## src/rtl/branch_predict_resolve.sv

```systemverilog
// Branch predictor (direct-mapped BTB + 2-bit counters) and EX resolver.
// Predicts in IF, resolves and trains from EX outcomes.
module branch_predict_resolve #(
  parameter int XLEN    = 32,
  parameter int ENTRIES = 16
) (
  input  logic            clk_i,
  input  logic            rst_ni,
  input  logic [XLEN-1:0] pc_f_i,
  output logic            pred_taken_f_o,
  output logic [XLEN-1:0] pred_pc_f_o,
  input  logic            ex_valid_i,
  input  logic            ex_branch_i,
  input  logic            ex_stall_i,
  input  logic [2:0]      ex_funct3_i,
  input  logic [XLEN-1:0] ex_pc_i,
  input  logic [XLEN-1:0] ex_target_i,
  input  logic            ex_pred_taken_i,
  input  logic [XLEN-1:0] ex_pred_pc_i,
  input  logic            br_less_i,
  input  logic            br_equal_i,
  output logic            br_signed_o,
  output logic            mispredict_o,
  output logic [XLEN-1:0] redirect_pc_o,
  output logic [31:0]     branch_cnt_o,
  output logic [31:0]     mispred_cnt_o
);

  localparam int IDX  = $clog2(ENTRIES);
  localparam int TAGW = XLEN - IDX - 2;

  logic            valid_q  [ENTRIES];
  logic [TAGW-1:0] tag_q    [ENTRIES];
  logic [XLEN-1:0] target_q [ENTRIES];
  logic [1:0]      ctr_q    [ENTRIES];

  logic [IDX-1:0]  f_idx, e_idx;
  logic [TAGW-1:0] f_tag, e_tag;
  logic            f_hit, e_hit;
  logic            taken, legal, act;
  logic [XLEN-1:0] next_pc;
  logic [1:0]      e_ctr;

  assign f_idx = pc_f_i[IDX+1:2];
  assign f_tag = pc_f_i[XLEN-1:IDX+2];
  assign e_idx = ex_pc_i[IDX+1:2];
  assign e_tag = ex_pc_i[XLEN-1:IDX+2];

  assign f_hit = valid_q[f_idx] && (tag_q[f_idx] == f_tag);
  assign e_hit = valid_q[e_idx] && (tag_q[e_idx] == e_tag);
  assign e_ctr = ctr_q[e_idx];

  assign pred_taken_f_o = f_hit && ctr_q[f_idx][1];
  assign pred_pc_f_o    = pred_taken_f_o ? target_q[f_idx]
                                         : pc_f_i + XLEN'(4);

  assign br_signed_o = ~ex_funct3_i[1];

  // Branch condition decode; 010/011 are not branches and fall through
  always_comb begin
    taken = 1'b0;
    legal = 1'b1;
    unique case (ex_funct3_i)
      3'b000:  taken = br_equal_i;
      3'b001:  taken = ~br_equal_i;
      3'b100:  taken = br_less_i;
      3'b101:  taken = ~br_less_i;
      3'b110:  taken = br_less_i;
      3'b111:  taken = ~br_less_i;
      default: legal = 1'b0;
    endcase
  end

  assign act           = ex_valid_i && ex_branch_i && !ex_stall_i;
  assign next_pc       = taken ? ex_target_i : ex_pc_i + XLEN'(4);
  assign redirect_pc_o = next_pc;
  // Target compare alone catches both wrong direction and wrong target;
  // the carried-down direction bit is kept for pipeline visibility only.
  assign mispredict_o  = act && (next_pc != ex_pred_pc_i);

  logic unused;
  assign unused = ex_pred_taken_i;

  // Train BTB/BHT from resolved legal branches
  always_ff @(posedge clk_i or negedge rst_ni) begin
    if (!rst_ni) begin
      for (int i = 0; i < ENTRIES; i++) begin
        valid_q[i]  <= 1'b0;
        tag_q[i]    <= '0;
        target_q[i] <= '0;
        ctr_q[i]    <= 2'b01;
      end
    end else if (act && legal) begin
      if (e_hit) begin
        if (taken) begin
          ctr_q[e_idx]    <= (e_ctr == 2'b11) ? e_ctr : e_ctr + 2'd1;
          target_q[e_idx] <= ex_target_i;
        end else begin
          ctr_q[e_idx]    <= (e_ctr == 2'b00) ? e_ctr : e_ctr - 2'd1;
        end
      end else if (taken) begin
        valid_q[e_idx]  <= 1'b1;
        tag_q[e_idx]    <= e_tag;
        target_q[e_idx] <= ex_target_i;
        ctr_q[e_idx]    <= 2'b10;
      end
    end
  end

  // Saturating branch and mispredict statistics
  always_ff @(posedge clk_i or negedge rst_ni) begin
    if (!rst_ni) begin
      branch_cnt_o  <= '0;
      mispred_cnt_o <= '0;
    end else if (act) begin
      if (branch_cnt_o != 32'hFFFF_FFFF)
        branch_cnt_o <= branch_cnt_o + 32'd1;
      if (mispredict_o && mispred_cnt_o != 32'hFFFF_FFFF)
        mispred_cnt_o <= mispred_cnt_o + 32'd1;
    end
  end

endmodule

```

## config.mk

```make
export PLATFORM = asap7
export DESIGN_NAME = branch_predict_resolve
export DESIGN_NICKNAME = d
export VERILOG_FILES = /design/src/rtl/branch_predict_resolve.sv
export SDC_FILE = /design/constraint.sdc
export NUM_CORES = 2
export LEC_CHECK = 0
export CORE_MARGIN = 1.5
export CORE_UTILIZATION = 43
export CORNER = BC
export DETAILED_ROUTE_END_ITERATION = 10
export DONT_BUFFER_PORTS = 1
export MAX_ROUTING_LAYER = M5
export PLACE_DENSITY = 0.67
export SYNTH_ARGS = -nofsm -noshare
export SYNTH_HDL_FRONTEND = slang
export SYNTH_SLANG_ARGS = --single-unit
```

## constraint.sdc

```tcl
# times in ps, capacitances in fF
create_clock -name clk_i -period 485 [get_ports clk_i]
set_clock_uncertainty 10 [all_clocks]
set_input_delay 97 -clock clk_i [delete_from_list [all_inputs] [get_ports clk_i]]
set_output_delay 97 -clock clk_i [all_outputs]
set_load 2 [all_outputs]
```

==> flow_summary.ini <==
[flow_run]
max_cap_violations = 0

[cells_and_area]
fillers = 10800
multi_input_area_sq_um = 469
area_growth_pct = 10.8
layout.cells.non_filler = 8602
regArea_sq_um = 394
n_antenna_cell = 0
fin_area_sq_um = 1050
drive_gt1_frac = 0.257
nets = 8263

[worst_setup_path]
crit_fanout = 81
startpoint = pc_f_i[3]
reg2reg_slack_ps = 69
critPathCapture = pred_pc_f_o[27]
reg2reg_depth = 10
cp-start-kind = primary input
crit_type = primary input to output port
critPathCaptureType = output port
arrival_ps = 505
worstPathRequired_ps = 378
reg2reg_from = mispred_cnt_o[1]
reg2reg_to = mispred_cnt_o[4]

[global_route]
grt_overflow = 0
gr-usage-all-layers = 0.188
grt_pass1_vias = 63900
grt_max_degree = 207
grt_pass1_wl_microns = 43500

[clock_network]
htree_levels = 2
cts.sinks = 1040
cts_buffer_depth = 3
cts_made_buffers = 55
cts_tree = built
clockRootBuffer = BUFx16f
clk_pin_slew_worst_paths_ps = 16
clk_latency_ps = 87

[placement]
dp.cells = 8419
gp_congestion = 0.720
hpwl_microns = 19700
placed_area_sq_um = 1000
port_buffers = 0

[synthesis]
synth.cell_area_sq_um = 947
ys_seq_area_frac = 0.417
synth_cell_type_count = 44
ys_ff_latch = 1040
postSynthAreaPerCell_sq_um = 0.131
ys_warn_count = 1
synth_flop_cell = DFFASRHQNx1
async_reset_ff_frac = 1.00
syn-instance-count = 7218

[sta]
tns_ps = -4072
post-route-min-period_ps = 612
fin_ws_ps = -127
finalCritPeriodShare = 1.26
whs_ps = 13.7
worst_slew_pin_slew_ps = 350
maxSlewViolCount = 60
setup_viol = 34
hold_viol_final = 0
fmax_mhz = 1630
rsz0062_at_grt = yes
max_slew_margin = -0.0947

[floorplanning]
dieArea_sq_um = 2490
start_util = 0.432
chipWidth_microns = 49.9
core_sq_um = 2190
num_io_pins = 270
dieHeight_microns = 49.9
num_rows = 173

[power]
p_leak_uw = 0.612
irDropWorstVdd_mv = 5.49
cellPowerDensity_nw_per_um2 = 7820

[detailed_routing]
avgRoutedWirePerCell_microns = 3.66
ant_nets = 0
num_vias = 76900
via_per_inst = 8.95
dr.pass1.iters = 6
dr_wl_m4_microns = 5870
drt-total-wl_microns = 31500
wl_m3_microns = 14900
drt_iter0_markers = 2480
m2_length_microns = 9540
drc = 0

[min_path]
holdCritStartpoint = ex_target_i[16]
hold-path-cell-count = 1
hold_path.class = primary input to flip-flop

[status]
outcome = complete, but fails checks
violations = slew limit, setup timing
==> sequential cells by signal, indices dropped and copies added, names as in the netlist <==
name / count
branch_cnt_o: 32
ctr_q: 32
mispred_cnt_o: 32
tag_q: 416
target_q: 512
valid_q: 16
==> metrics by stage <==
stage | setup WS [ps] | total power (uW) | utilization
finish | -127 | 8200 | 0.479
global route | -111 | 8350 | 0.479
CTS | -84.4 | 8150 | 0.478
detailed placement | -256 | 5080 | 0.458
global placement | -272 | 5070 | 0.458
floorplan | -10.1 | 4820 | -
==> critical path, cell delays in order <==
cell and delay, ps:
BUFx24 48, INVx8 12, BUFx4 27, OA211x2 22, OR3x1 12, AND3x1 32, NOR3x1 20, OR4x1 28
OR4x1 27, OR5x2 46, BUFx6f 22, BUFx12f 21, NAND2x2 8, OA21x2 18
==> cell families (layout without fill, tap and decap cells) <==
logic type,count (synthesis),count (layout),share of synthesized area
and+or+nand+nor,2552,2552,0.246
AOI/OAI and AO/OA,2009,2009,0.223
buffers and inverters,1475,1387,0.0904
DFF,1040,1040,0.417
xor gates and xnor gates,139,139,0.0239
adders and majority gates,2,2,0.000277
other,1,1040,0.0000462
==> where the power goes <==
group | internal [uW] | leakage (uW) | total [uW] | switching (uW)
Sequential | 2970 | 0.122 | 3240 | 269
Clock | 1840 | 0.0314 | 3090 | 1250
Combinational | 926 | 0.459 | 1870 | 941
Total | 5740 | 0.612 | 8200 | 2460
==> cell usage in the layout (no fill, tap or decap), types with 12 or more instances in the layout <==
master	netlist	layout
AOI211x1	14	14
OA211x2	650	650
BUFx24	0	61
OR3x1	489	487
NAND2x1	671	657
AND2x2	167	167
AO221x1	18	17
BUFx3	46	270
OA21x2	433	433
AOI21x1	38	38
TIEHIx1	1	1040
OR4x1	302	302
BUFx16f	0	22
OAI21x1	131	131
NAND3x1	12	12
OR5x1	17	16
INVx1	779	774
AND3x2	4	15
NOR2x1	519	511
NAND2x2	0	14
OR2x2	41	41
BUFx8	0	16
BUFx12	0	12
DFFASRHQNx1	1040	1040
XNOR2x1	21	21
BUFx6f	1	148
AND5x1	23	21
BUFx2	645	47
AND4x1	59	54
AO21x1	690	689
NOR3x1	19	19
XNOR2x2	93	93
XOR2x2	25	25
AND3x1	222	209
==> metal layers <==
metal | track usage | vias up | share of wire
M2 | 0.330 | 43100 | 0.30
M4 | 0.0592 | 739 | 0.19
M3 | 0.287 | 7806 | 0.47
M1 | - | 25300 | -
M7 | - | - | 0
M6 | - | 0 | 0
M5 | 0.0330 | 0 | 0.038
==> synthesized netlist by cell type (6+ instances only) <==
master	count	area [sq um]
DFFASRHQNx1	1040	394
INVx1	779	34.1
AO21x1	690	60.4
NAND2x1	671	58.7
OA211x2	650	75.8
BUFx2	645	47.0
NOR2x1	519	45.4
OR3x1	489	42.8
OA21x2	433	44.2
OR4x1	302	30.8
AND3x1	222	19.4
AND2x2	167	14.6
OAI21x1	131	15.3
XNOR2x2	93	14.9
AND4x1	59	6.02
BUFx3	46	4.02
OR2x2	41	3.59
AOI21x1	38	4.43
XOR2x2	25	4.01
AND5x1	23	2.68
XNOR2x1	21	3.67
NOR3x1	19	3.05
AO221x1	18	2.62
OR5x1	17	1.98
AOI211x1	14	2.45
NAND3x1	12	1.92
OAI22x1	8	1.17
AO211x2	6	1.40
OA33x2	6	0.875
==> how the worst min path moves through the flow <==
stage                        end  slack [ps]
3_3_place_gp   mispred_cnt_o[15]          31
5_1_grt            target_q[335]           5
3_5_place_dp   mispred_cnt_o[28]          31
6_report           target_q[176]          14
2_1_floorplan        valid_q[14]          29
4_1_cts            target_q[220]         0.2
==> repair_timing <==
action	4_1_cts	5_1_grt
setup endpoints to repair	34	34
gates cloned	23	3
gates resized for setup	51	7
endpoints found under the hold margin	211	0
hold buffers	41	0
pin swaps	31	9
setup buffers	13	0
==> final cells by class <==
type,count,share of cell area
inverters,781,0.0328
tie cells,1040,0.0434
repair buffers,504,0.0585
multi-input cells,4702,0.447
clock buffers,86,0.0280
well taps,433,0.0120
flip-flops and latches,1040,0.376
clock inverters,16,0.00238
Power figures use the tool's default switching activity.
